Note: the PDK is modified. The flow below ran on IHP SG13G2 with a modified .lib file, in which the cells' delays, pin capacitances and power were randomly rescaled. The results are therefore not those of the original IHP SG13G2. The other PDK files (.lef, .gds, wire RC) are unchanged.

--- config.mk ---
export PLATFORM = ihp-sg13g2
export DESIGN_NAME = seq_scan_ctrl
export DESIGN_NICKNAME = d
export VERILOG_FILES = /design/src/rtl/seq_scan_pkg.sv /design/src/rtl/seq_match_core.sv /design/src/rtl/seq_scan_ctrl.sv
export SDC_FILE = /design/constraint.sdc
export NUM_CORES = 1
export LEC_CHECK = 0
export BUFFER_PORTS_ARGS = -buffer_cell sg13g2_buf_2
export CAP_MARGIN = 40
export CORE_MARGIN = 20
export CORE_UTILIZATION = 45
export CTS_CLUSTER_DIAMETER = 150
export CTS_CLUSTER_SIZE = 5
export DETAILED_ROUTE_END_ITERATION = 10
export HOLD_SLACK_MARGIN = 0.08
export LIB_FILES = /design/modified/sg13g2_stdcell_typ_1p20V_25C.lib
export PLACE_DENSITY = 0.79
export SLEW_MARGIN = 25
export SYNTH_ARGS = -nofsm -noshare
export SYNTH_HDL_FRONTEND = slang
export SYNTH_SLANG_ARGS = --single-unit
export TNS_END_PERCENT = 1
--- constraint.sdc ---
create_clock -name clk -period 1.2 [get_ports clk]
set_clock_uncertainty 0.2 [all_clocks]
set_input_delay 0.06 -clock clk [delete_from_list [all_inputs] [get_ports clk]]
set_output_delay 0.06 -clock clk [all_outputs]
set_load 0.02 [all_outputs]
--- src/rtl/seq_scan_pkg.sv ---
// seq_scan_pkg: shared state encoding and default pattern for the scan controller
package seq_scan_pkg;
  localparam logic [1:0] IDLE = 2'd0;
  localparam logic [1:0] SCAN = 2'd1;
  localparam logic [1:0] DONE = 2'd2;
  localparam logic [4:0] DEF_PATTERN = 5'b11011;
endpackage

--- src/rtl/seq_match_core.sv ---
// seq_match_core: serial shift-history matcher with fill tracking and optional overlap
module seq_match_core
  import seq_scan_pkg::*;
#(
  parameter int PAT_W = 5,
  parameter logic [PAT_W-1:0] PATTERN = DEF_PATTERN,
  parameter bit OVERLAP = 1'b1
) (
  input  logic clk,
  input  logic rst,
  input  logic clr,
  input  logic shift,
  input  logic bit_in,
  output logic match_now
);
  localparam int FW = $clog2(PAT_W + 1);
  logic [PAT_W-1:0] hist;
  logic [PAT_W-1:0] hist_nxt;
  logic [FW-1:0] fill;
  assign hist_nxt = {hist[PAT_W-2:0], bit_in};
  assign match_now = shift && (hist_nxt == PATTERN) && (fill >= FW'(PAT_W - 1));
  always_ff @(posedge clk or posedge rst) begin
    if (rst) begin
      hist <= '0;
      fill <= '0;
    end else if (clr) begin
      hist <= '0;
      fill <= '0;
    end else if (shift) begin
      hist <= hist_nxt;
      fill <= (match_now && !OVERLAP) ? '0 : (fill == FW'(PAT_W)) ? fill : fill + FW'(1);
    end
  end
endmodule

--- src/rtl/seq_scan_ctrl.sv ---
// seq_scan_ctrl: scan run controller gating a serial stream into a pattern matcher and counting hits
module seq_scan_ctrl
  import seq_scan_pkg::*;
#(
  parameter int PAT_W = 5,
  parameter logic [PAT_W-1:0] PATTERN = DEF_PATTERN,
  parameter bit OVERLAP = 1'b1,
  parameter int CNT_W = 8,
  parameter int WIN_W = 12
) (
  input  logic             clk,
  input  logic             rst,
  input  logic             start,
  input  logic             abort,
  input  logic [CNT_W-1:0] cfg_max_hits,
  input  logic [WIN_W-1:0] cfg_window,
  input  logic             in,
  input  logic             in_valid,
  output logic             busy,
  output logic             done,
  output logic             hit,
  output logic [CNT_W-1:0] hit_count,
  output logic             timed_out
);
  logic [1:0] state;
  logic [CNT_W-1:0] max_r;
  logic [WIN_W-1:0] win_r;
  logic [WIN_W-1:0] bits_seen;
  logic [WIN_W-1:0] bits_nxt;
  logic [CNT_W-1:0] cnt_nxt;
  logic accept;
  logic shift;
  logic match;
  logic lim_hit;
  logic win_hit;
  assign accept = start && !abort && (state != SCAN);
  assign shift = (state == SCAN) && in_valid && !abort;
  assign bits_nxt = bits_seen + WIN_W'(1);
  assign cnt_nxt = (match && hit_count != '1) ? hit_count + CNT_W'(1) : hit_count;
  assign lim_hit = (max_r != '0) && (cnt_nxt == max_r);
  assign win_hit = (win_r != '0) && (bits_nxt == win_r);
  assign busy = state == SCAN;
  assign done = state == DONE;
  seq_match_core #(
    .PAT_W(PAT_W),
    .PATTERN(PATTERN),
    .OVERLAP(OVERLAP)
  ) u_core (
    .clk(clk),
    .rst(rst),
    .clr(accept),
    .shift(shift),
    .bit_in(in),
    .match_now(match)
  );
  always_ff @(posedge clk or posedge rst) begin
    if (rst) begin
      state <= IDLE;
      max_r <= '0;
      win_r <= '0;
      bits_seen <= '0;
      hit_count <= '0;
      hit <= 1'b0;
      timed_out <= 1'b0;
    end else if (abort) begin
      state <= IDLE;
      hit <= 1'b0;
    end else if (accept) begin
      state <= SCAN;
      max_r <= cfg_max_hits;
      win_r <= cfg_window;
      bits_seen <= '0;
      hit_count <= '0;
      hit <= 1'b0;
      timed_out <= 1'b0;
    end else if (shift) begin
      bits_seen <= bits_nxt;
      hit_count <= cnt_nxt;
      hit <= match;
      timed_out <= win_hit && !lim_hit;
      state <= (lim_hit || win_hit) ? DONE : SCAN;
    end else begin
      hit <= 1'b0;
    end
  end
endmodule

--- ihp-sg13g2_excerpts/config.mk ---
# Some lines of ihp-sg13g2/config.mk
# The design's config.mk overrides what is set with ?=.
export DONT_USE_CELLS += \
sg13g2_lgcp_1 \
sg13g2_sighold \
sg13g2_slgcp_1 \
sg13g2_dfrbp_2
export IO_PLACER_V ?= Metal2
export IO_PLACER_H ?= Metal3
export CORE_MARGIN ?= 17.5
export PLACE_DENSITY ?= 0.65
export MIN_ROUTING_LAYER    ?= Metal2
export MAX_ROUTING_LAYER    ?= Metal5
--- ihp-sg13g2_excerpts/tech.lef ---
# Some lines of ihp-sg13g2/lef/sg13g2_tech.lef
LAYER Metal2
  TYPE ROUTING ;
  DIRECTION VERTICAL ;
  PITCH 0.48 ;
  WIDTH 0.20 ;
END Metal2
LAYER Metal3
  TYPE ROUTING ;
  DIRECTION HORIZONTAL ;
  PITCH 0.42 ;
  WIDTH 0.20 ;
END Metal3
LAYER Metal4
  TYPE ROUTING ;
  DIRECTION VERTICAL ;
  PITCH 0.48 ;
  WIDTH 0.20 ;
END Metal4
LAYER Metal5
  TYPE ROUTING ;
  DIRECTION HORIZONTAL ;
  PITCH 0.42 ;
  WIDTH 0.20 ;
END Metal5
# Some lines of ihp-sg13g2/lef/sg13g2_stdcell.lef
SITE CoreSite
  CLASS CORE ;
  SIZE 0.48 BY 3.78 ;
END CoreSite
--- ihp-sg13g2_excerpts/setRC.tcl ---
# Some lines of ihp-sg13g2/setRC.tcl
# kohm/um and pF/um, for estimates until the routed wires are extracted.
set_layer_rc -layer Metal2 -resistance 2.53519E-03 -capacitance 1.69121E-04
set_layer_rc -layer Metal3 -resistance 1.54329E-03 -capacitance 1.82832E-04
set_layer_rc -layer Metal4 -resistance 6.31424E-04 -capacitance 1.66454E-04
set_layer_rc -layer Metal5 -resistance 6.84051E-04 -capacitance 8.57431E-05
set_wire_rc -signal -resistance 2.07259E-03 -capacitance 1.73072E-04
set_wire_rc -clock -resistance 2.48603E-03 -capacitance 1.44812E-04
--- ihp-sg13g2_excerpts/modified/cells.lib ---
/* modified .lib: these are not the original PDK's values */
/* An excerpt, not the whole library; the values are the modified ones that the flow read. It holds,
   for a selection of cell families, the type with the most total area after synthesis of run 1.
   Some cells of the worst setup path after synthesis of run 1 are included. Delay tables are given
   for some arcs of that path, cut to the rows and columns near its slews and loads. Of an arc's
   conditions, only those that set its delay on the path are kept. Further tables are examples, with
   their first few index points only. Other cells, attributes and tables are omitted. */
/* /design/modified/sg13g2_stdcell_typ_1p20V_25C.lib (modified) */
library (sg13g2_stdcell_typ_1p20V_25C) {
  delay_model : table_lookup;
  capacitive_load_unit (1,pf);
  leakage_power_unit : "1pW";
  time_unit : "1ns";
  voltage_unit : "1V";
  nom_voltage : 1.2;
  power_lut_template (POWER_7x7ds1) {
    variable_1 : input_transition_time;
    variable_2 : total_output_net_capacitance;
  }
  lu_table_template (TIMING_DELAY_7x7ds1) {
    variable_1 : input_net_transition;
    variable_2 : total_output_net_capacitance;
  }
  power_lut_template (passive_POWER_7x1ds1) {
    variable_1 : input_transition_time;
  }
  cell (sg13g2_a21oi_1) {
    area : 9.072;
    cell_leakage_power : 135.083;
    pin (Y) {
      direction : "output";
      function : "!((A1*A2)+B1)";
    }
    pin (A1) {
      direction : "input";
      capacitance : 0.00271253;
    }
    pin (A2) {
      direction : "input";
      capacitance : 0.00274454;
    }
    pin (B1) {
      direction : "input";
      capacitance : 0.00259046;
    }
  }
  cell (sg13g2_a221oi_1) {
    area : 14.5152;
    pin (Y) {
      direction : "output";
      function : "!((A1*A2)+(B1*B2)+C1)";
      timing () {
        related_pin : "B2";
        timing_sense : negative_unate;
        timing_type : combinational;
        when : "(A1 * !A2 * B1 * !C1)";
        cell_rise (TIMING_DELAY_7x7ds1) {
          index_1 ("0.0186, 0.0966");
          index_2 ("0.001, 0.0234, 0.039");
          values ( \
            "0.0998225, 0.285417, 0.413062", \
            "0.126728, 0.313959, 0.441914" \
          );
        }
      }
    }
    pin (A1) {
      direction : "input";
      capacitance : 0.0026699;
    }
    pin (A2) {
      direction : "input";
      capacitance : 0.00270222;
    }
    pin (B1) {
      direction : "input";
      capacitance : 0.00263208;
    }
    pin (B2) {
      direction : "input";
      capacitance : 0.00271853;
    }
    pin (C1) {
      direction : "input";
      capacitance : 0.00257031;
    }
  }
  cell (sg13g2_and4_1) {
    area : 14.5152;
    cell_leakage_power : 297.742;
    pin (X) {
      direction : "output";
      function : "(A*B*C*D)";
      timing () {
        related_pin : "D";
        timing_sense : positive_unate;
        timing_type : combinational;
        cell_rise (TIMING_DELAY_7x7ds1) {
          index_1 ("0.0186, 0.0966, 0.174");
          index_2 ("0.001, 0.0234");
          values ( \
            "0.104752, 0.166886", \
            "0.125714, 0.188136", \
            "0.14111, 0.204317" \
          );
        }
        cell_fall (TIMING_DELAY_7x7ds1) {
          index_1 ("0.0186, 0.0966, 0.174");
          index_2 ("0.001, 0.0234");
          values ( \
            "0.0566347, 0.101453", \
            "0.086571, 0.131758", \
            "0.107714, 0.153989" \
          );
        }
      }
    }
    pin (A) {
      direction : "input";
      capacitance : 0.00187212;
    }
    pin (B) {
      direction : "input";
      capacitance : 0.00197167;
    }
    pin (C) {
      direction : "input";
      capacitance : 0.00196804;
    }
    pin (D) {
      direction : "input";
      capacitance : 0.00197433;
    }
  }
  cell (sg13g2_buf_1) {
    area : 7.2576;
    cell_leakage_power : 196.364;
    pin (X) {
      direction : "output";
      function : "A";
    }
    pin (A) {
      direction : "input";
      capacitance : 0.00226339;
    }
  }
  cell (sg13g2_buf_2) {
    area : 9.072;
    pin (X) {
      direction : "output";
      function : "A";
      timing () {
        related_pin : "A";
        timing_sense : positive_unate;
        timing_type : combinational;
        cell_rise (TIMING_DELAY_7x7ds1) {
          index_1 ("0.0186, 0.0966");
          index_2 ("0.001, 0.0468");
          values ( \
            "0.0414905, 0.0933895", \
            "0.0691962, 0.121895" \
          );
        }
      }
    }
    pin (A) {
      direction : "input";
      capacitance : 0.00261926;
    }
  }
  cell (sg13g2_dfrbpq_1) {
    area : 48.9888;
    cell_leakage_power : 770.879;
    pin (Q) {
      direction : "output";
      function : "IQ";
      timing () {
        related_pin : "CLK";
        timing_sense : non_unate;
        timing_type : rising_edge;
        cell_rise (TIMING_DELAY_7x7ds1) {
          index_1 ("0.0186, 0.0966");
          index_2 ("0.0234, 0.039");
          values ( \
            "0.177245, 0.211898", \
            "0.207762, 0.242507" \
          );
        }
      }
    }
    pin (CLK) {
      direction : "input";
      capacitance : 0.00268659;
      internal_power () {
        rise_power (passive_POWER_7x1ds1) {
          index_1 ("0.0186, 0.0966");
          values ( \
            "0.0164597, 0.0158841" \
          );
        }
      }
    }
    pin (D) {
      direction : "input";
      capacitance : 0.00137703;
    }
    pin (RESET_B) {
      direction : "input";
      capacitance : 0.00493406;
    }
    ff (IQ,IQN) {
      clear : "RESET_B'";
      clocked_on : "CLK";
      next_state : "D";
    }
  }
  cell (sg13g2_inv_1) {
    area : 5.4432;
    cell_leakage_power : 102.695;
    pin (Y) {
      direction : "output";
      function : "!(A)";
      timing () {
        related_pin : "A";
        timing_sense : negative_unate;
        timing_type : combinational;
        cell_rise (TIMING_DELAY_7x7ds1) {
          index_1 ("0.0186, 0.0966");
          index_2 ("0.001, 0.0234, 0.039");
          values ( \
            "0.0203591, 0.0840479, 0.126856", \
            "0.0394351, 0.126105, 0.170619" \
          );
        }
      }
    }
    pin (A) {
      direction : "input";
      capacitance : 0.00206456;
    }
  }
  cell (sg13g2_mux2_1) {
    area : 18.144;
    cell_leakage_power : 426.166;
    pin (X) {
      direction : "output";
      function : "(!S*A0)+(S*A1)";
      timing () {
        related_pin : "A0";
        timing_sense : positive_unate;
        timing_type : combinational;
        cell_rise (TIMING_DELAY_7x7ds1) {
          index_1 ("0.0186, 0.0966, 0.174");
          index_2 ("0.001, 0.0234, 0.039");
          values ( \
            "0.0645429, 0.122237, 0.158501", \
            "0.0935559, 0.151521, 0.187865", \
            "0.113299, 0.171994, 0.208454" \
          );
        }
      }
      internal_power () {
        related_pin : "S";
        rise_power (POWER_7x7ds1) {
          index_1 ("0.0186, 0.0966");
          index_2 ("0.001, 0.0234, 0.039");
          values ( \
            "0.0141598, 0.0147535, 0.0147964", \
            "0.0140173, 0.0145809, 0.014672" \
          );
        }
      }
    }
    pin (A0) {
      direction : "input";
      capacitance : 0.00247469;
    }
    pin (A1) {
      direction : "input";
      capacitance : 0.0025673;
    }
    pin (S) {
      direction : "input";
      capacitance : 0.00449478;
    }
  }
  cell (sg13g2_nand2_1) {
    area : 7.2576;
    cell_leakage_power : 142.992;
    pin (Y) {
      direction : "output";
      function : "!(A*B)";
    }
    pin (A) {
      direction : "input";
      capacitance : 0.00204901;
    }
    pin (B) {
      direction : "input";
      capacitance : 0.00211447;
    }
  }
  cell (sg13g2_nand3_1) {
    area : 9.072;
    pin (Y) {
      direction : "output";
      function : "!(A*B*C)";
      timing () {
        related_pin : "B";
        timing_sense : negative_unate;
        timing_type : combinational;
        cell_fall (TIMING_DELAY_7x7ds1) {
          index_1 ("0.0966, 0.174");
          index_2 ("0.001, 0.0234");
          values ( \
            "0.0729568, 0.20522", \
            "0.0887219, 0.234242" \
          );
        }
      }
    }
    pin (A) {
      direction : "input";
      capacitance : 0.00204464;
    }
    pin (B) {
      direction : "input";
      capacitance : 0.00213674;
    }
    pin (C) {
      direction : "input";
      capacitance : 0.00211521;
    }
  }
  cell (sg13g2_nor3_1) {
    area : 9.072;
    cell_leakage_power : 147.38;
    pin (Y) {
      direction : "output";
      function : "!(A+B+C)";
      timing () {
        related_pin : "A";
        timing_sense : negative_unate;
        timing_type : combinational;
        cell_rise (TIMING_DELAY_7x7ds1) {
          index_1 ("0.0186, 0.0966, 0.174");
          index_2 ("0.001, 0.0234");
          values ( \
            "0.0667869, 0.239774", \
            "0.0890358, 0.263596", \
            "0.102548, 0.282474" \
          );
        }
      }
    }
    pin (A) {
      direction : "input";
      capacitance : 0.00237867;
    }
    pin (B) {
      direction : "input";
      capacitance : 0.00238759;
    }
    pin (C) {
      direction : "input";
      capacitance : 0.00229002;
    }
  }
  cell (sg13g2_o21ai_1) {
    area : 9.072;
    cell_leakage_power : 250.747;
    pin (Y) {
      direction : "output";
      function : "!((A1+A2)*B1)";
      timing () {
        related_pin : "A1";
        timing_sense : negative_unate;
        timing_type : combinational;
        cell_rise (TIMING_DELAY_7x7ds1) {
          index_1 ("0.0186, 0.0966, 0.174");
          index_2 ("0.001, 0.0234");
          values ( \
            "0.051468, 0.172193", \
            "0.0734182, 0.197145", \
            "0.0876907, 0.218499" \
          );
        }
      }
      internal_power () {
        related_pin : "B1";
        rise_power (POWER_7x7ds1) {
          index_1 ("0.0186, 0.0966, 0.174");
          index_2 ("0.001, 0.0234, 0.039");
          values ( \
            "0.00288265, 0.00375682, 0.00374384", \
            "0.0026216, 0.00335506, 0.0034214", \
            "0.00287399, 0.00310884, 0.00334094" \
          );
        }
      }
    }
    pin (A1) {
      direction : "input";
      capacitance : 0.00313554;
    }
    pin (A2) {
      direction : "input";
      capacitance : 0.00310676;
    }
    pin (B1) {
      direction : "input";
      capacitance : 0.00298496;
    }
  }
  cell (sg13g2_or3_1) {
    area : 12.7008;
    cell_leakage_power : 242.627;
    pin (X) {
      direction : "output";
      function : "(A+B+C)";
      timing () {
        related_pin : "B";
        timing_sense : positive_unate;
        timing_type : combinational;
        cell_fall (TIMING_DELAY_7x7ds1) {
          index_1 ("0.0186, 0.0966, 0.174");
          index_2 ("0.001, 0.0234");
          values ( \
            "0.114015, 0.180754", \
            "0.139082, 0.206059", \
            "0.15768, 0.226065" \
          );
        }
      }
    }
    pin (A) {
      direction : "input";
      capacitance : 0.00259423;
    }
    pin (B) {
      direction : "input";
      capacitance : 0.00252763;
    }
    pin (C) {
      direction : "input";
      capacitance : 0.00240308;
    }
  }
  cell (sg13g2_xnor2_1) {
    area : 14.5152;
    cell_leakage_power : 414.854;
    pin (Y) {
      direction : "output";
      function : "!(A^B)";
      timing () {
        related_pin : "A";
        timing_sense : non_unate;
        timing_type : combinational;
        cell_rise (TIMING_DELAY_7x7ds1) {
          index_1 ("0.0186, 0.0966");
          index_2 ("0.001, 0.0234");
          values ( \
            "0.0369893, 0.126762", \
            "0.0557177, 0.148636" \
          );
        }
      }
    }
    pin (A) {
      direction : "input";
      capacitance : 0.00466609;
    }
    pin (B) {
      direction : "input";
      capacitance : 0.0042233;
    }
  }
}
# results with the modified .lib
Yosys cells after proc, flatten, opt, wreduce, memory -nomap -nowiden
Index checks and enable logic that the tools add are counted.

cells by class
  add/sub/neg operators = 3
  $lt $le $gt $ge = 1
  equality and inequality tests = 9
  mux-type cells = 19
  bitwise operators = 1
  reduce and logical (&&, ||, !) cells = 20

operators with widths
  cell                                                                      number
  12-bit two-way mux                                                        2
  8-bit two-way mux                                                         3
  12-bit by 1-bit adder with 12-bit output (second input constant)          1
  12-bit equality test                                                      1
  12-bit nonzero test                                                       1
  1-bit logical AND                                                         10
  3-bit two-way mux                                                         3
  8-bit by 1-bit adder with 8-bit output (second input constant)            1
  8-bit equality test                                                       1
  2-bit two-way mux                                                         4
  4-bit two-way mux                                                         2
  8-bit inequality test (second input constant)                             1
  8-bit nonzero test                                                        1
  2-bit AND reduction                                                       3
  5-bit equality test (second input constant)                               1
  1-bit two-way mux                                                         5
  3-bit by 1-bit adder with 3-bit output (second input constant)            1
  3-bit equality test (second input constant)                               1
  3-bit greater-or-equal comparator (second input constant)                 1
  3-bit nonzero test                                                        1
  2-bit by 1-bit equality test with 1-bit output (second input constant)    1
  2-bit equality test (second input constant)                               1
  1-bit logical NOT                                                         2
  2-bit by 1-bit inequality test with 1-bit output (second input constant)  1
  4 further kinds                                                           4

storage, ports and cells
  register bits after elaboration = 51
  input bits = 26
  output and inout bits = 12
  logic and storage cells = 62

Depth between registers and ports, before layout
Gate-level depths: netlist of run 1.

  depth after elaboration = 14
  depth in mapped cells = 8
  gate-level depth less buffers = 7

Cells and area by module
From an unflattened synthesis of run 1, not the netlist that was laid out.

unflattened totals
  cells, all modules = 325
  area, all modules = 5,277.9 um2

modules (own cells, without submodules)
  module          times used  cells an instance  area each (um2)  sequential area each (um2)
  seq_scan_ctrl   1           290                4,659.2          2,155.5
  seq_match_core  1           35                 618.7            342.9

Least setup slack after synthesis of run 1
OpenSTA, ideal clock, no wires.

  path type = register to register
  start point = register hit_count[5]
  end point = register state[0]
  setup time = 0.092 ns
  arrival time = 0.986 ns
  required time = 0.908 ns
  path slack = -0.078 ns
  cell stages (with the launch flop) = 9
  path buffers = 1
  period minus slack after synthesis = 1.278 ns
  path through = dfrbpq_1 > and4_1 > buf_2 > nand4_1 > and4_1 > or3_1 > a221oi_1 > nand3_1 > and3_1

on the way
  word-level cells in the longest chain between the ends = 10
  elaborated cells on any way between the ends = 11
  classes of those cells = add/sub (1); eq/ne (2); mux (5); reduce/logical (3)

RTL lines
  element                                                                                         line                 RTL
  start: declaration                                                                              seq_scan_ctrl.sv:22  output logic [CNT_W-1:0] hit_count,
  start signal: assignment                                                                        seq_scan_ctrl.sv:78  hit_count <= cnt_nxt;
  parallel branches: the longest is 2 deep, another holds 8-bit by 1-bit adder with 8-bit output  --
  8-bit two-way mux (*)                                                                           seq_scan_ctrl.sv:39  assign cnt_nxt = (match && hit_count != '1) ? hit_count + CNT_W'(1) : hit_count;
  8-bit equality test (*)                                                                         seq_scan_ctrl.sv:40  assign lim_hit = (max_r != '0) && (cnt_nxt == max_r);
  1-bit logical AND (*)                                                                           seq_scan_ctrl.sv:40
  1-bit logical OR (*)                                                                            seq_scan_ctrl.sv:81  state <= (lim_hit || win_hit) ? DONE : SCAN;
  2-bit two-way mux (*)                                                                           seq_scan_ctrl.sv:81
  2-bit two-way mux (*)                                                                           seq_scan_ctrl.sv:76  end else if (shift) begin
  2-bit two-way mux (*)                                                                           seq_scan_ctrl.sv:68  end else if (accept) begin
  2-bit two-way mux (*)                                                                           seq_scan_ctrl.sv:65  end else if (abort) begin
  end signal: assignment                                                                          seq_scan_ctrl.sv:81
  end: declaration                                                                                seq_scan_ctrl.sv:25  logic [1:0] state;

Every way passes the cells marked *. The select of a mux whose other input is x is not followed.
A chain may end at the register's enable or synchronous reset.

Worst setup path in the final report of run 1
  start point = register state[0]
  end point = register state[0]

on the way
  word-level cells in the longest chain between the ends = 14
  elaborated cells on any way between the ends = 17
  classes of those cells = eq/ne (3); mux (5); reduce/logical (9)

RTL lines
  element                                         line                  RTL
  2-bit by 1-bit equality test with 1-bit output  seq_scan_ctrl.sv:37   assign shift = (state == SCAN) && in_valid && !abort;
  1-bit logical AND (2 in series)                 seq_scan_ctrl.sv:37
  1-bit logical AND (2 in series)                 seq_match_core.sv:21  assign match_now = shift && (hist_nxt == PATTERN) && (fill >= FW'(PAT_W - 1));
  1-bit logical AND                               seq_scan_ctrl.sv:39
  8-bit two-way mux                               seq_scan_ctrl.sv:39
  8-bit equality test                             seq_scan_ctrl.sv:40
  1-bit logical AND                               seq_scan_ctrl.sv:40
  1-bit logical OR                                seq_scan_ctrl.sv:81
  2-bit two-way mux                               seq_scan_ctrl.sv:81
  2-bit two-way mux                               seq_scan_ctrl.sv:76
  2-bit two-way mux                               seq_scan_ctrl.sv:68
  2-bit two-way mux                               seq_scan_ctrl.sv:65

Parallel ways exist; a longest one is shown, timed or not. The select of a mux whose other input is x is not followed.

Use of the excerpt's cells after synthesis of run 1
cells by type
  cell type                      number  area (um2)
  dfrbpq_1                       51      2,498.4
  mux2_1                         20      362.9
  o21ai_1                        34      308.4
  nand2_1                        34      246.8
  a21oi_1                        17      154.2
  nor3_1                         15      136.1
  nand3_1                        14      127.0
  and4_1                         8       116.1
  xnor2_1                        8       116.1
  inv_1                          20      108.9
  a221oi_1                       6       87.1
  buf_1                          10      72.6
  or3_1                          4       50.8
  buf_2                          2       18.1
  types not in the excerpt (17)  87      945.1
  all cells                      330     5,348.7

Cell delays on the worst setup path before layout of run 1
OpenSTA, ideal clock, no wires.

launch
  path type = register to register
  clock arrival at the launching flip-flop = 0.0000 ns

arcs
  cell type  arc       edge in and out  slew at the input (ns)  fanout  load (pF)  cell delay (ns)
  dfrbpq_1   CLK -> Q  rise -> rise     0.0000                  9       0.0378     0.2020
  and4_1     D -> X    rise -> rise     0.1287                  1       0.0027     0.1368
  buf_2      A -> X    rise -> rise     0.0292                  6       0.0142     0.0602
  nand4_1    D -> Y    rise -> fall     0.0303                  1       0.0019     0.0867
  and4_1     D -> X    fall -> fall     0.0723                  3       0.0079     0.0912
  or3_1      B -> X    fall -> fall     0.0294                  1       0.0027     0.1224
  a221oi_1   B2 -> Y   fall -> rise     0.0298                  2       0.0043     0.1307
  nand3_1    B -> Y    rise -> fall     0.1144                  2       0.0041     0.0951
  and3_1     A -> X    fall -> fall     0.0632                  1       0.0014     0.0609

end of the path
  arrival time = 0.9860 ns
  required time = 0.9076 ns
  path slack = -0.0784 ns

# results with the modified .lib
==> results_dict.tcl, run 1 <==
set metrics [dict create \
    clock-sinks 51 \
    setup_violations 4 \
    die_h_um 149 \
    grt.overflow.total 0 \
    r2r_start "state[0]" \
    num_vias 3117 \
    io_pins 38 \
    slew_headroom 0.910 \
    dr_wl_metal3_mm 4.98 \
    synthFlopType "dfrbpq_1" \
    design_area_mm2 0.00730 \
    synthCells 330 \
    yosysTopAreaCell "dfrbpq_1" \
    synth_seq_area_share 0.467 \
    netlist.area_leader.share 0.467 \
    holdPathEnd "hit_count[3]" \
    syn_to_final_growth_pct 36.4 \
    fmax_ghz 0.731 \
    worstPathRequired_ns 1.08 \
    synth_xor_area_frac 0.0380 \
    first_pass_iters 4 \
    wl_metal2_mm 6.25 \
    avgSynthCellArea_um2 16.2 \
    n_antenna_cell 0 \
    tap_cells 0 \
    crit_fanout 8 \
    fin_nets 530 \
    antenna_found_initial 0 \
    yosys-top-cells-count "dfrbpq_1, nand2_1, o21ai_1, inv_1, mux2_1" \
    fin_util 0.635 \
    track_usage 0.0743 \
    htree_levels 3 \
    dpl_cell_area_mm2 0.00624 \
    gp_congestion 0.475 \
    rsz0062_at_grt "yes" \
    final_hold_viol_count 0 \
    hold_class "primary input to flip-flop" \
    drt-initial-drc-count 228 \
    tightest_slew_ns 0.224 \
    critical_path_class "flip-flop to flip-flop" \
    synth-compound-area-share 0.128 \
    drt-total-wl_mm 11.9 \
    whs_path_depth 6 \
    wl_per_cell_um 23.4 \
    grt_pass1_wl_mm 19.0 \
    drv_fanout 0 \
    synth_mux_area_frac 0.0678 \
    drive_above_1_share 0.173 \
    violations "setup timing" \
    finalCritPeriodShare 1.14 \
    core_area_mm2 0.0115 \
    worst_slack_ns -0.169 \
    clockRootBuffer "buf_4" \
    period_needed_ns 1.37 \
    yosys.area_share.simple 0.256 \
    status "complete, but fails checks" \
    dr_wl_metal4_um 587 \
    maxCapViolations 0 \
    rr_worst_depth 11 \
    syn_area_mm2 0.00535 \
    cts_buffers 9 \
    synth_most_common_cell "dfrbpq_1" \
    ant_nets 0 \
    reg2reg_to "state[0]" \
    initial_core_util 0.466 \
    grt_pass1_vias 3089 \
    final_max_slew_viol_count 0 \
    cts_tree "done" \
    crit_arrival_ns 1.24 \
    cts.clk_slew.worst_paths_ns 0.04 \
    cp-end-kind "flip-flop" \
    dieArea_mm2 0.0222 \
    ys_ff_latch 51 \
    rrSetupSlack_ns -0.17 \
    p_per_area_mw_per_mm2 770 \
    synthesis.nets 356 \
    grt_max_degree 9 \
    synth_cell_types 31 \
    viasPerCell 6.12 \
    fp.dieW_um 149 \
    io_buffer_count 37 \
    synth_comb_area_leader "simple AND/OR/NAND/NOR gates" \
    drcViolationCount 0 \
    vdd_drop_max_mv 16.5 \
    yosysWarnings 1 \
    hp-start "in" \
    p_leak_nw 386 \
    synth.top_cells.by_area "dfrbpq_1, mux2_1, o21ai_1" \
    critPathLaunchType "flip-flop" \
    cts_max_path_buffers 2 \
    rows 28 \
    hpwl_mm 8.76 \
    clk_latency_ns 0.16 \
]
[how the worst max path moves through the flow]
| stage | from | endpoint | slack, ns |
|---|---|---|---|
| 2_1_floorplan | hit_count[5] | state[0] | -0.04 |
| 3_3_place_gp | u_core.hist[2] | state[0] | -0.08 |
| 5_1_grt | hit_count[0] | state[0] | -0.25 |
| 4_1_cts | u_core.hist[2] | state[0] | -0.14 |
| 6_report | state[0] | state[0] | -0.17 |
| 3_5_place_dp | hit_count[0] | state[0] | -0.15 |
[logic make-up (layout without fill, tap and decap cells)]
group           count (synthesis)  in the layout
xor+xnor                       14             14
compound gates                 68             68
buf+inv                        34            213
mux                            20             20
simple gates                  143            143
flops                          51             51
[critical path: stages, from the launching register on]
cell and delay [ns]:
dfrbpq_1 0.14, nor2b_2 0.10, buf_1 0.06, nand3_1 0.06, buf_4 0.08, nor4_2 0.14
o21ai_1 0.08, a221oi_1 0.15, buf_2 0.08, buf_1 0.04, nand3_1 0.08, and3_1 0.07
[per-stage QoR]
stage	setup slack [ns]	hold WS, ns	TNS, ns	total power, mW	instances
3_5_place_dp	-0.155	-0.0158	-0.399	4.41	440
6_report	-0.169	0.0499	-0.474	5.62	509
4_1_cts	-0.137	0.00981	-0.390	5.60	503
2_1_floorplan	-0.0356	-0.0643	-0.0828	4.19	330
3_3_place_gp	-0.0783	-0.0167	-0.189	4.39	440
5_1_grt	-0.247	0.0413	-0.896	5.75	509
[layout by cell type, fill, tap and decap left out, types with 3 or more instances in the layout]
cell           instances
and2_1                 7
dfrbpq_1              46
nand2_1               33
inv_1                 21
dfrbpq_2               5
a21o_1                 4
buf_2                 58
a21oi_1               16
a22oi_1                5
buf_4                 11
nand4_1                9
xor2_1                 6
mux2_1                20
and4_1                 8
buf_1                 76
nand3_1               14
o21ai_1               34
dlygate4sd3_1         45
nand2b_1               4
nand3b_1               5
nor3_1                14
a21oi_2                3
a221oi_1               6
nor4_1                 4
xnor2_1                8
nor4_2                 4
nor2b_1                5
nor2_1                16
or3_1                  4
and3_1                 7
[metal layers]
metal | global-route usage | part of all wire | vias to the layer above
Metal1 | - | - | 1583
Metal2 | 0.199 | 0.52 | 1414
Metal3 | 0.109 | 0.42 | 113
Metal4 | 0 | 0.049 | 7
Metal5 | 0 | 0.0083 | -
[power breakdown]
| part | switching [mW] | internal, mW |
|---|---|---|
| Clock | 0.378 | 0.599 |
| Sequential | 0.0793 | 3.72 |
| Combinational | 0.252 | 0.591 |
| Total | 0.710 | 4.91 |
[timing repair]
item | CTS | global route
setup buffers | 3 | 5
pin swaps | 8 | 8
endpoints found under the hold margin | 47 | 2
resized for setup | 2 | 13
hold buffers | 44 | 1
setup endpoints to repair | 3 | 21
[registers in the layout (all words and copies together) (netlist names)]
name         flops
u_core.hist      4
hit_count        8
timed_out        1
u_core.fill      3
win_r           12
hit              1
max_r            8
bits_seen       12
state            2
[area by class of cell]
class | count | area, um^2
clock buffer | 14 | 176
clock inverter | 2 | 10.9
fill | 560 | 4190
inverter | 20 | 111
multi-input combinational | 245 | 2670
sequential | 51 | 2510
timing repair buffer | 177 | 1820
Note: power is estimated with default switching activity, not from simulation.
==> run 2: changes to the inputs <==
- CORE_ASPECT_RATIO: unset -> 0.5
- PLACE_DENSITY: 0.79 -> 0.76
- clock period: 1.2 -> 1.65 ns (I/O delays scaled with it)
# results with the modified .lib
==> run 2 against run 1 <==
  * The run now ends clean
  * Wire length fell by 7.8%
  * Core utilization fell by 1.9 points
  * Sequential power fell by 27%
  * Setup slack improved by 0.18 ns
  * Combinational power fell by 37%
  * Critical path depth fell by 2
  * Design area fell by 6.9%
  * First-iteration DRC count fell by 25%
  * Global-route usage fell by 0.86 points
  * Die area rose by 2.4%
  * Critical endpoint unchanged
==> results_dict.tcl, run 2 (same netlist as run 1, synthesis figures left out) <==
set metrics [dict create \
    wl_per_cell_um 24.9 \
    post-cts-setup-buffers 0 \
    fill_cells 558 \
    rsz0062_at_grt "yes" \
    slew_headroom 0.881 \
    track_usage 0.0657 \
    setup_violations 0 \
    fin_util 0.616 \
    drive_above_1_share 0.132 \
    critPathLaunchType "primary input" \
    tightest_slew_ns 0.297 \
    viasPerCell 6.43 \
    grt_pass1_vias 2754 \
    p_sw_frac 0.120 \
    cp-end-kind "flip-flop" \
    p_per_area_mw_per_mm2 646 \
    dieArea_mm2 0.0227 \
    n_antenna_cell 0 \
    tap_cells 0 \
    num_vias 2836 \
    vdd_drop_max_mv 8.57 \
    layout_commonest_cell "dfrbpq_1" \
    crit_fanout 8 \
    gp_congestion 0.491 \
    grt_max_degree 9 \
    fmax_ghz 0.612 \
    p_sw_mw 0.525 \
    hold_class "primary input to asynchronous set/reset pin" \
    p_seq_frac 0.634 \
    stdcell_count 441 \
    p_total_mw 4.39 \
    first_pass_iters 4 \
    ant_nets 0 \
    pwr-share-clk 0.244 \
    syn_to_final_growth_pct 27.0 \
    p_leak_nw 375 \
    final_hold_viol_count 0 \
    antenna_found_initial 0 \
    period_needed_ns 1.64 \
    clockRootBuffer "buf_8" \
    cts_tree "done" \
    initial_core_util 0.485 \
    maxCapViolations 0 \
    final_cell_mix "dfrbpq_1, dlygate4sd3_1, buf_2, nand2_1, o21ai_1" \
    rrSetupSlack_ns 0.14 \
    status "finished clean" \
    comb_power_share 0.122 \
    io_pins 38 \
    rows 19 \
    fp.dieW_um 194 \
    fin_nets 464 \
    core_area_mm2 0.0110 \
    htree_levels 3 \
    cts_buffers 9 \
    grt.overflow.total 0 \
    worstPathRequired_ns 1.48 \
    drcViolationCount 0 \
    io_buffer_count 37 \
    grt_pass1_wl_mm 17.5 \
    finalCritPeriodShare 0.991 \
    clock-sinks 51 \
    critical_path_class "primary input to flip-flop" \
    die_h_um 117 \
    dp_cells 380 \
    cts.clk_slew.worst_paths_ns 0.02 \
    p_int_mw 3.86 \
    final_max_slew_viol_count 0 \
    crit_arrival_ns 1.47 \
    largestRegisters "bits_seen: 12 flops, win_r: 12 flops" \
    cts_max_path_buffers 2 \
    hpwl_mm 8.11 \
    drv_fanout 0 \
    clk_latency_ns 0.12 \
    drt-total-wl_mm 11.0 \
    drt-initial-drc-count 171 \
]
[run 2: changes by cell type in the layout (fill, tap and decap cells not counted), sizes merged]
cell	previous run	this run
buf	146	78
dlygate4sd3	45	47
inv	22	20
[run 2: metal layers]
layer | wire length (um) | GRT usage | vias to the layer above
Metal3 | 4480 | 0.0987 | 103
Metal5 | 39 | 0 | -
Metal4 | 501 | 0.000779 | 3
Metal2 | 5960 | 0.171 | 1288
Metal1 | - | - | 1442
[run 2: worst max-delay path, stage by stage]
cell and delay, ns:
dlygate4sd3_1 0.28, buf_2 0.07, nor2b_1 0.11, nand3_1 0.29, nor2_1 0.20, a21oi_2 0.10
a221oi_1 0.14, nand3_1 0.13, and3_1 0.08
[run 2: path summary, 6_finish.rpt]
| check | from | to | cells past startpoint |
|---|---|---|---|
| worst max-delay path | abort | state[0] | 9 |
| worst min-delay path | rst | max_r[4] | 2 |
| worst max register to register | state[0] | state[0] | 7 |
| worst min register to register | bits_seen[7] | bits_seen[7] | 1 |
| max in group asynchronous | rst | state[0] | 4 |
| min in group clk | bits_seen[7] | bits_seen[7] | 1 |
[run 2: timing repair]
item | 4_1_cts | 5_1_grt
hold buffers | 47 | 0
endpoints found under the hold margin | 37 | 0
setup endpoints to repair | 0 | 7
resized for setup | 0 | 2
[run 2: power groups by stage]
| stage | Combinational (mW) | Sequential, mW | Clock, mW |
|---|---|---|---|
| floorplan | 0.276 | 2.78 | 0 |
| global placement | 0.357 | 2.79 | 0 |
| detailed placement | 0.369 | 2.80 | 0 |
| CTS | 0.528 | 2.78 | 1.08 |
| global route | 0.567 | 2.80 | 1.13 |
| finish | 0.534 | 2.78 | 1.07 |
[run 2: stage by stage]
stage	setup slack [ns]	hold WS, ns	instance area (um^2)	TNS [ns]
floorplan	0.372	-0.0418	5350	0
global placement	0.279	0.00518	5760	0
detailed placement	0.155	0.00669	5760	0
CTS	0.0257	0.0805	6790	0
global route	-0.0350	0.0864	6790	-0.0646
finish	0.0148	0.0731	6790	0
[run 2: final cells by class]
| cell class | instances | area [um^2] | share of cell area |
|---|---|---|---|
| multi-input cells | 245 | 2630 | 0.387 |
| flip-flops and latches | 51 | 2500 | 0.368 |
| repair buffers | 111 | 1300 | 0.191 |
| inverters | 20 | 109 | 0.0160 |
| clock buffers | 14 | 258 | 0.0379 |
==> run 3: changes to the inputs <==
- clock period: 1.65 -> 1.7 ns (I/O delays scaled with it)
# results with the modified .lib
==> run 3 against run 2 <==
  * Clock power decreased by 4%
  * Total power shrank 2.5%
  * Sequential share of layout area shrank 1.1 points
  * Wire length increased by 2.8%
  * Via count is 3.5% higher
  * Highest routed layer unchanged
  * Design area is 3.2% higher
  * Non-clock buffer count increased by 15
  * Flip-flop and latch count did not move
  * Core utilization grew 2.0 points
  * Critical path depth unchanged
  * Combinational power rose by 3%
==> results_dict.tcl, run 3 (same netlist as run 1, synthesis figures left out) <==
set metrics [dict create \
    final_cell_mix "dlygate4sd3_1, dfrbpq_1, buf_2, nand2_1, o21ai_1" \
    first_pass_iters 4 \
    syn_to_final_growth_pct 31.1 \
    whs_path_depth 1 \
    p_per_area_mw_per_mm2 610 \
    die_h_um 117 \
    grt_util_metal4 0.000974 \
    hp-start "win_r[0]" \
    htree_levels 3 \
    busiest_layer "Metal2" \
    finalCritPeriodShare 0.954 \
    io_buffer_count 37 \
    hold_class "flip-flop to flip-flop" \
    track_usage 0.0674 \
    grt_pass1_wl_mm 18.0 \
    rsz0062_at_grt "no" \
    layout_commonest_cell "dlygate4sd3_1" \
    multi_input_area_mm2 0.00262 \
    cp_num_buf_inv 3 \
    gp_congestion 0.491 \
    drv_fanout 0 \
    clock-sinks 51 \
    dieArea_mm2 0.0227 \
    grt.metal2_usage 0.181 \
    clockRootBuffer "buf_8" \
    cp-end-kind "flip-flop" \
    clk_latency_ns 0.12 \
    critPathLaunchType "primary input" \
    fp.dieW_um 194 \
    crit_path_start "in" \
    ant_nets 0 \
    critical_path_class "primary input to flip-flop" \
    fmax_ghz 0.617 \
    largestRegisters "bits_seen: 12 flops, win_r: 12 flops" \
    cts.clk_slew.worst_paths_ns 0.02 \
    p_leak_nw 376 \
    core_area_mm2 0.0110 \
    status "finished clean" \
    cpMaxStageDelayCell "dlygate4sd3_1" \
    drt-total-wl_mm 11.3 \
    cts_resized 0 \
    period_needed_ns 1.62 \
    cts_max_path_buffers 2 \
    num_vias 2936 \
    rows 19 \
    fin_nets 479 \
    viasPerCell 6.44 \
    final_hold_viol_count 0 \
    drive_above_1_share 0.127 \
    tns_ns 0 \
    cts_tree "done" \
    tightest_slew_ns 0.232 \
    slew_headroom 0.908 \
    initial_core_util 0.485 \
    fill_cells 519 \
    crit_arrival_ns 1.45 \
    design_area_mm2 0.00701 \
    path_cells "dlygate4sd3_1, buf_2, nand4_1, or3_1, nor4_2, a21oi_1, o21ai_1, o21ai_1, dlygate4sd3_1" \
    grt_max_degree 9 \
    antenna_found_initial 0 \
    crit_fanout 5 \
    io_pins 38 \
    worstPathRequired_ns 1.53 \
    rr_worst_depth 7 \
    grt_pass1_vias 2859 \
    use_metal3 0.0964 \
    grt.overflow.total 0 \
    tap_cells 0 \
    maxCapViolations 0 \
    final_max_slew_viol_count 0 \
    slowest_delay_ns 0.28 \
    r2r_start "hit_count[0]" \
    hpwl_mm 7.98 \
    n_antenna_cell 0 \
    cts_buffers 9 \
    cp.depth 9 \
    drcViolationCount 0 \
    drt-initial-drc-count 289 \
    vdd_drop_max_mv 17.3 \
    dpl_cell_area_mm2 0.00576 \
    wl_per_cell_um 24.8 \
    setup_violations 0 \
    critical-path-top-delay-family "buffers and inverters" \
    area.sequential_mm2 0.00250 \
]
==> run 3: cell types whose count changed in the layout (fill, tap and decap cells not counted) <==
cell / previous run / this run
dlygate4sd3_1: 47 / 59
buf_4: 0 / 1
nor3_2: 1 / 0
buf_1: 26 / 28
nor3_1: 14 / 15
==> run 3: worst reg2reg max path, stage delays in order, from the launching register on <==
cell	delay [ns]
dfrbpq_1	0.21
nand4_1	0.17
or3_1	0.19
nor4_2	0.22
a21oi_1	0.11
o21ai_1	0.08
o21ai_1	0.04
dlygate4sd3_1	0.28
==> run 3: layout make-up <==
type | count | area share
sequential | 51 | 0.356
timing repair buffer | 126 | 0.218
inverter | 20 | 0.0155
clock buffer | 14 | 0.0367
multi-input combinational | 245 | 0.374
==> run 3: worst paths after layout <==
| path | to | slack, ns |
|---|---|---|
| worst max-delay path | hit_count[6] | 0.08 |
| worst min-delay path | win_r[0] | 0.08 |
| worst max register to register | hit_count[6] | 0.12 |
| worst min register to register | win_r[0] | 0.08 |
| max in group asynchronous | win_r[0] | 0.55 |
| min in group asynchronous | hit_count[4] | 0.33 |
==> run 3: timing repair <==
item                                    4_1_cts  5_1_grt
setup buffers                                 0        3
endpoints found under the hold margin        45        0
hold buffers                                 59        0
endpoints found under the setup margin        0        3
==> run 3: metrics by stage <==
stage          power (mW)  worst slack [ns]  utilization  instances  hold WS, ns
2_1_floorplan        2.96             0.422            -        330      -0.0393
3_3_place_gp         3.06             0.314        0.522        380      0.00743
3_5_place_dp         3.08             0.239        0.522        380       0.0119
4_1_cts              4.29            0.0106        0.633        453       0.0801
5_1_grt              4.38           0.00856        0.636        456       0.0920
6_report             4.28            0.0787        0.636        456       0.0770
==> run 3: routing by layer <==
layer / routed length, um / share of wire
Metal2: 6170 / 0.55
Metal5: 29 / 0.0026
Metal3: 4540 / 0.40
Metal4: 554 / 0.049
==> run 3: report_power, final <==
part	internal, mW	switching [mW]	total (mW)
Combinational	0.402	0.150	0.552
Sequential	2.63	0.0649	2.70
Clock	0.742	0.289	1.03
Total	3.78	0.504	4.28
